$ cat src/rtl/bsr_block_scheduler.sv
// Block-sparse scheduler: walks K-block descriptors, loads weights and streams activations for
// non-zero blocks, skips zero blocks, then drains the array and pulses done.
module bsr_block_scheduler #(
   parameter int unsigned N_ROWS = 14,
   parameter int unsigned N_COLS = 14,
   parameter int unsigned RD_LAT = 1,
   parameter int unsigned CNT_W  = 16
) (
   input  logic                      clk_i,
   input  logic                      rst_ni,
   input  logic                      start_i,
   input  logic                      abort_i,
   input  logic [CNT_W-1:0]          cfg_stream_len_i,
   input  logic                      meta_valid_i,
   output logic                      meta_ready_o,
   input  logic                      meta_zero_i,
   input  logic                      meta_last_i,
   output logic                      wgt_rd_en_o,
   output logic [$clog2(N_ROWS)-1:0] wgt_rd_row_o,
   output logic                      act_rd_en_o,
   output logic                      load_weight_o,
   output logic                      block_valid_o,
   output logic                      act_zero_o,
   output logic                      busy_o,
   output logic                      done_o,
   output logic [CNT_W-1:0]          blocks_computed_o,
   output logic [CNT_W-1:0]          blocks_skipped_o
);

   localparam int unsigned RowW = $clog2(N_ROWS);
   localparam logic [CNT_W-1:0] LoadLast  = CNT_W'(N_ROWS - 1);
   localparam logic [CNT_W-1:0] DrainLast = CNT_W'(N_ROWS + N_COLS - 2);
   localparam logic [CNT_W-1:0] FlushLast = CNT_W'(RD_LAT - 1);

   typedef enum logic [2:0] {StIdle, StFetch, StLoadW, StStream, StDrain, StFlush} state_e;

   state_e             state_q, state_d;
   logic [CNT_W-1:0]   cnt_q, cnt_d;
   logic [CNT_W-1:0]   len_q, len_d;
   logic               last_q, last_d;
   logic [CNT_W-1:0]   comp_q, comp_d;
   logic [CNT_W-1:0]   skip_q, skip_d;
   logic               done_q, done_d;
   logic [RD_LAT-1:0]  lw_q, lw_d, bv_q, bv_d, az_q, az_d;
   logic               drain_en;

   always_comb begin
      state_d = state_q;
      cnt_d   = cnt_q;
      len_d   = len_q;
      last_d  = last_q;
      comp_d  = comp_q;
      skip_d  = skip_q;
      done_d  = 1'b0;

      unique case (state_q)
         StIdle: begin
            if (start_i) begin
               state_d = StFetch;
               len_d   = (cfg_stream_len_i == '0) ? CNT_W'(1) : cfg_stream_len_i;
               comp_d  = '0;
               skip_d  = '0;
               cnt_d   = '0;
            end
         end
         StFetch: begin
            if (meta_valid_i) begin
               last_d = meta_last_i;
               cnt_d  = '0;
               if (meta_zero_i) begin
                  skip_d = (skip_q == '1) ? skip_q : skip_q + CNT_W'(1);
                  if (meta_last_i) state_d = (comp_q != '0) ? StDrain : StFlush;
               end else begin
                  state_d = StLoadW;
               end
            end
         end
         StLoadW: begin
            cnt_d = cnt_q + CNT_W'(1);
            if (cnt_q == LoadLast) begin
               cnt_d   = '0;
               state_d = StStream;
            end
         end
         StStream: begin
            cnt_d = cnt_q + CNT_W'(1);
            if (cnt_q == len_q - CNT_W'(1)) begin
               cnt_d   = '0;
               comp_d  = (comp_q == '1) ? comp_q : comp_q + CNT_W'(1);
               state_d = last_q ? StDrain : StFetch;
            end
         end
         StDrain: begin
            cnt_d = cnt_q + CNT_W'(1);
            if (cnt_q == DrainLast) begin
               cnt_d   = '0;
               state_d = StFlush;
            end
         end
         StFlush: begin
            cnt_d = cnt_q + CNT_W'(1);
            if (cnt_q == FlushLast) begin
               cnt_d   = '0;
               done_d  = 1'b1;
               state_d = StIdle;
            end
         end
         default: state_d = StIdle;
      endcase

      // Abort outranks everything, including a same-cycle start; counters keep their values.
      if (abort_i) begin
         state_d = StIdle;
         cnt_d   = '0;
         comp_d  = comp_q;
         skip_d  = skip_q;
         done_d  = 1'b0;
      end
   end

   assign meta_ready_o = (state_q == StFetch);
   assign wgt_rd_en_o  = (state_q == StLoadW);
   assign wgt_rd_row_o = (state_q == StLoadW) ? cnt_q[RowW-1:0] : '0;
   assign act_rd_en_o  = (state_q == StStream);
   assign drain_en     = (state_q == StDrain);
   assign busy_o       = (state_q != StIdle);

   // Shift registers match the buffer read latency so array controls line up with data.
   always_comb begin
      lw_d = RD_LAT'({lw_q, wgt_rd_en_o});
      bv_d = RD_LAT'({bv_q, act_rd_en_o | drain_en});
      az_d = RD_LAT'({az_q, drain_en});
      if (abort_i) begin
         lw_d = '0;
         bv_d = '0;
         az_d = '0;
      end
   end

   always_ff @(posedge clk_i or negedge rst_ni) begin
      if (!rst_ni) begin
         state_q <= StIdle;
         cnt_q   <= '0;
         len_q   <= '0;
         last_q  <= 1'b0;
         comp_q  <= '0;
         skip_q  <= '0;
         done_q  <= 1'b0;
         lw_q    <= '0;
         bv_q    <= '0;
         az_q    <= '0;
      end else begin
         state_q <= state_d;
         cnt_q   <= cnt_d;
         len_q   <= len_d;
         last_q  <= last_d;
         comp_q  <= comp_d;
         skip_q  <= skip_d;
         done_q  <= done_d;
         lw_q    <= lw_d;
         bv_q    <= bv_d;
         az_q    <= az_d;
      end
   end

   assign load_weight_o     = lw_q[RD_LAT-1];
   assign block_valid_o     = bv_q[RD_LAT-1];
   assign act_zero_o        = az_q[RD_LAT-1];
   assign done_o            = done_q;
   assign blocks_computed_o = comp_q;
   assign blocks_skipped_o  = skip_q;

endmodule

$ cat config.mk
export PLATFORM = asap7
export DESIGN_NAME = bsr_block_scheduler
export DESIGN_NICKNAME = d
export VERILOG_FILES = /design/src/rtl/bsr_block_scheduler.sv
export SDC_FILE = /design/constraint.sdc
export NUM_CORES = 1
export LEC_CHECK = 0
export BUFFER_PORTS_ARGS = -buffer_cell BUFx2_ASAP7_75t_R
export CORE_UTILIZATION = 25
export CORNER = TC
export DETAILED_ROUTE_END_ITERATION = 10
export PLACE_DENSITY = 0.54
export SLEW_MARGIN = 10
export SYNTH_ARGS = -nofsm -noshare
export SYNTH_HDL_FRONTEND = slang
export SYNTH_SLANG_ARGS = --single-unit
$ cat constraint.sdc
# times in ps, capacitances in fF
create_clock -name clk_i -period 860 [get_ports clk_i]
set_input_delay 43 -clock clk_i [delete_from_list [all_inputs] [get_ports clk_i]]
set_output_delay 43 -clock clk_i [all_outputs]
set_load 2 [all_outputs]
## Word-level counts from Yosys, hierarchy flattened

Cells that the tools add are included.

- Register bits after elaboration: 72
- Input port bits: 23
- Output and inout port bits: 44
- Logic and storage cells: 88

- Add/subtract/negate cells: 4
- Equality and inequality tests: 23
- Mux-type cells: 35
- Bitwise operators: 2
- Reductions and logical operators: 14

Operators by type and width:

| kind | number |
|---|---|
| 2-to-1 mux 16 bit | 13 |
| one-hot mux 16 bit (6 select lines) | 1 |
| one-hot mux 16 bit (2 select lines) | 2 |
| adder 16 x 1 -> 16 bit, second input constant | 3 |
| == test 16 bit, second input constant | 2 |
| logical NOT 16 bit | 2 |
| 2-to-1 mux 3 bit | 10 |
| one-hot mux 3 bit (6 select lines) | 1 |
| == test 16 bit | 1 |
| == test 16 x 4 -> 1 bit, second input constant | 1 |
| == test 16 x 5 -> 1 bit, second input constant | 1 |
| nonzero test 16 bit | 1 |
| subtractor 16 x 1 -> 16 bit, second input constant | 1 |
| != test 3 x 2 -> 1 bit, second input constant | 3 |
| != test 3 bit, second input constant | 3 |
| != test 2 bit, second input constant | 4 |
| 2-to-1 mux 1 bit | 7 |
| AND reduction 7 bit | 1 |
| nonzero test 7 bit | 1 |
| == test 3 x 2 -> 1 bit, second input constant | 2 |
| == test 3 bit, second input constant | 2 |
| AND reduction 6 bit | 1 |
| AND reduction 5 bit | 1 |
| 2-to-1 mux 4 bit | 1 |
| other kinds (10) | 13 |

## Longest topological paths before layout

- Depth in word-level cells: 7
- Mapped depth: 11
- Depth with buffers taken out: 8

## Least setup slack after synthesis

No wires, ideal clock.

- Path type: register to register
- From: reg skip_q[2], in the netlist blocks_skipped_o[2]
- To: reg skip_q[0], in the netlist blocks_skipped_o[0]
- Library setup time: 8.5 ps
- Arrival: 436.4 ps
- Data required time: 851.5 ps
- Slack: 415.1 ps
- Stages on the path, launching flop included: 11
- Buffers on the path: 2
- Clock period less this slack: 444.9 ps
- Path through: DFFASRHQNx1 -> BUFx6f -> OR5x1 -> OR5x1 -> OR5x1 -> OR5x1 -> NAND2x1 -> OR2x2 -> BUFx6f -> NOR2x1 -> AO21x2

- Longest elaborated chain between the ends: 3

RTL lines:

| element | RTL line | source |
|---|---|---|
| from (decl) | 42 | `logic [CNT_W-1:0] skip_q, skip_d;` |
| from (signal assigned) | 158 | `skip_q <= skip_d;` |
| == test 16 bit | 71 | `skip_d = (skip_q == '1) ? skip_q : skip_q + CNT_W'(1);` |
| != test 2 bit (no source line) | - |  |
| AND reduction 6 bit (no source line) | - |  |

Every way passes these cells.
A chain may end at the register's enable or synchronous reset.

## Final worst setup path

- From: reg len_q[0]
- To: reg cnt_q[6]

- Longest elaborated chain between the ends: 5

RTL lines:

| element | RTL line | source |
|---|---|---|
| from (decl) | 39 | `logic [CNT_W-1:0] len_q, len_d;` |
| from (signal assigned) | 155 | `len_q <= len_d;` |
| subtractor 16 x 1 -> 16 bit | 87 | `if (cnt_q == len_q - CNT_W'(1)) begin` |
| == test 16 bit | 87 |  |
| 2-to-1 mux 16 bit | 87 |  |
| one-hot mux 16 bit (6 select lines) | 56 | `unique case (state_q)` |
| 2-to-1 mux 16 bit | 112 | `if (abort_i) begin` |
| to (signal assigned) | 154 | `cnt_q <= cnt_d;` |
| to (decl) | 38 | `logic [CNT_W-1:0] cnt_q, cnt_d;` |

Every way passes these cells.

==> impl_results.rst <==
.. list-table::
   :header-rows: 1

   * - Metric
     - Value
   * - Wire length on M4
     - 103 um
   * - Dominant register cell in the synthesized netlist
     - DFFASRHQNx1_ASAP7_75t_R
   * - Actual transition at the worst max-transition pin
     - 263 ps
   * - Area of the core
     - 284 um2
   * - Die outline height
     - 19.0 um
   * - Worst-case clock buffer depth
     - 2
   * - Number of DRC violations after detailed-routing iteration 0
     - 176
   * - Layout Area Growth over Synthesis
     - 16.0%
   * - Leading post-synthesis cells by cell area
     - DFFASRHQNx1_ASAP7_75t_R 38%, AO21x1_ASAP7_75t_R 7.4%, AND3x1_ASAP7_75t_R 5.2%
   * - Level count of the clock H-tree
     - 3
   * - Max-cap violations
     - 0
   * - Cell variety after synth
     - 37
   * - Remaining max-slew budget at the tightest pin
     - 17.9%
   * - DR DRC count
     - 0
   * - Crit path capture type
     - flip-flop
   * - Number of global-route vias before repair
     - 5061
   * - Largest net degree at the start of global routing
     - 53
   * - Setup repair after global routing missed its margin
     - false
   * - Async set-reset flop share out of synthesis
     - 100%
   * - Setup skew after layout
     - 4.60 ps
   * - Hold_buf cts
     - 11
   * - Worst hold path class
     - in -> async
   * - Filler cell count in the final layout
     - 1347
   * - Share of cells above drive strength 1
     - 25.4%
   * - Quantity of gates resized following cts
     - 0
   * - Warnings, synthesis
     - 1
   * - Routed wirelength normalized by instance count
     - 2.10 um
   * - Gate power share
     - 51.4%
   * - Die boundary width
     - 19.0 um
   * - Max Transition Viols Final
     - 0
   * - Post-route setup TNS
     - 0 ps
   * - Core occupancy in the finished layout
     - 29.6%
   * - Clock share of power
     - 15.2%
   * - Initial Utilization
     - 25.5%
   * - Share of the yosys chip area belonging to registers
     - 37.7%
   * - Number of core rows
     - 62
   * - Setup slack of the worst register-to-register path
     - 293 ps
   * - TritonCTS clock tree
     - done
   * - Clock network latency to the later pin of the worst-skew pair
     - 66 ps
   * - Gate count of the mapped netlist
     - 554
   * - Count of buffers from port buffering
     - 66
   * - Gr ovfl total
     - 0
   * - CP required
     - 919 ps
   * - R2R Path End
     - cnt_q[6]
   * - Switching power of the nets
     - 0.000208 W
   * - First-pass GRT wire length
     - 2.64 mm
   * - Total power divided by cell area
     - 5600 mW/mm2
   * - Overall track demand over capacity in global routing
     - 5.68%
   * - Final setup violation count
     - 0
   * - Result of the run
     - finished clean
   * - RR Startpoint
     - len_q[0]
   * - Kind of critical path
     - reg -> reg
   * - Routability Congestion
     - 0.549
   * - Nature of the critical path startpoint
     - flip-flop
   * - Root Buffer
     - BUFx4_ASAP7_75t_R
   * - Post-layout net count
     - 704
   * - Net switching share of the total power
     - 44.1%
   * - Crit path arrival time
     - 627 ps
   * - Synth cell count leaders
     - 78 x INVx1_ASAP7_75t_R, 72 x DFFASRHQNx1_ASAP7_75t_R, 61 x AO21x1_ASAP7_75t_R, 43 x AND3x1_ASAP7_75t_R, 36 x NOR2x1_ASAP7_75t_R
   * - Detailed Routing Iterations Pass 1
     - 4
   * - Crit share post-route
     - 66.0%
   * - Maximum clock frequency
     - 1760 MHz
   * - Die Outline Area
     - 362 um2
   * - Most frequent cell after synthesis
     - INVx1_ASAP7_75t_R
   * - Count of state elements after synthesis
     - 72
   * - Vias after detailed routing
     - 5524
   * - Post-detailed-placement half-perimeter wirelength
     - 1.26 mm
   * - Leading area contributor after synthesis
     - DFFASRHQNx1_ASAP7_75t_R
   * - Worst-path fanout max
     - 28
   * - Antenna cells
     - 0
   * - Worst IR drop on VDD
     - 0.939 mV
   * - Reg2reg path depth
     - 8
   * - Average size of a mapped cell
     - 0.131 um2
   * - Number of hold violations in the final report
     - 0
   * - Drt via density
     - 6.83
   * - Total setup buffers inserted after CTS
     - 0
   * - Part of the power in registers
     - 33.4%
   * - Fraction of synthesized cell area taken by the top area cell type
     - 37.7%
   * - Total routed wire length on the M2 layer
     - 730 um
   * - Cell internal power dissipation
     - 0.000263 W
   * - Ports
     - 67
   * - Routed Wire Length
     - 1.70 mm
   * - M3 wirelength from detailed routing
     - 834 um
   * - Reported leakage power
     - 58.6 nW
   * - Synthesized cell area
     - 72.5 um2
   * - Clock slew at the register clock pins of the worst setup and hold paths
     - 23 ps
   * - # clock sinks
     - 72
   * - Final period demand of the worst path
     - 567 ps
   * - Number of buffers added by the clock tree synthesis step
     - 9
   * - Post-route antenna net violation count
     - 0
==> state kept, by name (all words and copies together), names as in the netlist <==
name / flops
act_zero_o: 1
block_valid_o: 1
blocks_computed_o: 16
blocks_skipped_o: 16
cnt_q: 16
done_o: 1
last_q: 1
len_q: 16
load_weight_o: 1
state_q: 3
==> layer usage <==
layer	track usage, %	part of all wire (%)	up-vias
M1	-	-	2130
M7	0	0	-
M2	13.4	43	3152
M5	1.06	1.7	0
M4	1.92	6.1	35
M6	0	0	0
M3	11.3	49	207
==> logic make-up (layout without fill, tap and decap cells) <==
family / Yosys count / in the layout / share of synthesized area, %
simple gates: 207 / 207 / 27.3
compound gates: 142 / 142 / 22.1
buf+inv: 111 / 171 / 8.27
flops: 72 / 72 / 37.7
xor+xnor: 21 / 21 / 4.65
other cells: 1 / 72 / 0.0603
==> cell type report <==
| class | instances | area, um2 | share of cell area [%] |
|---|---|---|---|
| flip-flops and latches | 72 | 27.3 | 32.4 |
| inverters | 78 | 3.41 | 4.06 |
| repair buffers | 78 | 5.70 | 6.78 |
| clock buffers | 12 | 1.50 | 1.79 |
| well taps | 124 | 3.62 | 4.30 |
| clock inverters | 3 | 0.277 | 0.329 |
| multi-input cells | 370 | 39.2 | 46.6 |
| tie cells | 72 | 3.15 | 3.74 |
==> cells in the final DEF (no fill, tap or decap), types with 2 or more instances in the layout <==
cell,count
BUFx4_ASAP7_75t_R,9
INVx1_ASAP7_75t_R,78
OR5x1_ASAP7_75t_R,11
OA211x2_ASAP7_75t_R,4
BUFx10_ASAP7_75t_R,2
TIEHIx1_ASAP7_75t_R,72
XOR2x2_ASAP7_75t_R,8
AND3x1_ASAP7_75t_R,43
OA31x2_ASAP7_75t_R,6
AO21x1_ASAP7_75t_R,61
NAND2x1_ASAP7_75t_R,21
OR2x2_ASAP7_75t_R,14
AND2x2_ASAP7_75t_R,13
AND4x1_ASAP7_75t_R,21
INVx4_ASAP7_75t_R,2
AOI21x1_ASAP7_75t_R,4
OR3x1_ASAP7_75t_R,18
AO22x1_ASAP7_75t_R,3
AO32x1_ASAP7_75t_R,5
NOR2x1_ASAP7_75t_R,36
OA21x2_ASAP7_75t_R,19
NOR3x1_ASAP7_75t_R,7
DFFASRHQNx1_ASAP7_75t_R,72
XNOR2x2_ASAP7_75t_R,13
OR4x1_ASAP7_75t_R,11
AO221x1_ASAP7_75t_R,9
OAI21x1_ASAP7_75t_R,20
AND5x1_ASAP7_75t_R,11
BUFx2_ASAP7_75t_R,77
AOI211x1_ASAP7_75t_R,4
==> power by group through the flow <==
stage	registers [W]	logic, W	clock network, W
floorplan	0.000141	0.000223	0
global placement	0.000160	0.000241	0
detailed placement	0.000160	0.000242	0
CTS	0.000157	0.000243	0.0000735
global route	0.000161	0.000256	0.0000762
finish	0.000157	0.000242	0.0000718
==> worst max path at each step <==
| stage | start | end | slack, ps | cells past startpoint |
|---|---|---|---|---|
| CTS | len_q[0] | cnt_q[6] | 296 | 8 |
| global route | len_q[0] | cnt_q[6] | 272 | 8 |
| floorplan | blocks_skipped_o[2] | blocks_skipped_o[0] | 415 | 10 |
| global placement | len_q[0] | cnt_q[6] | 308 | 8 |
| finish | len_q[0] | cnt_q[6] | 293 | 8 |
| detailed placement | len_q[0] | cnt_q[6] | 301 | 8 |
==> through the flow <==
stage	area (um2)	setup WS, ps	hold slack (ps)	total power [W]	cells
detailed placement	81.5	301	60.8	0.000402	783
CTS	84.1	296	1.45	0.000474	809
global placement	81.5	308	60.8	0.000401	783
floorplan	75.6	415	21.8	0.000365	625
global route	84.1	272	0.582	0.000493	809
finish	84.1	293	2.98	0.000471	809
==> worst max-delay path, cell delays in order, from the launching register on <==
cell and delay, ps:
DFFASRHQNx1_ASAP7_75t_R 74, AND4x1_ASAP7_75t_R 91, AND4x1_ASAP7_75t_R 63, AND4x1_ASAP7_75t_R 36, OR4x1_ASAP7_75t_R 25, AND5x1_ASAP7_75t_R 46
AOI221x1_ASAP7_75t_R 117, AND5x1_ASAP7_75t_R 75, AO21x1_ASAP7_75t_R 23
(Power assumes the default switching activity.)
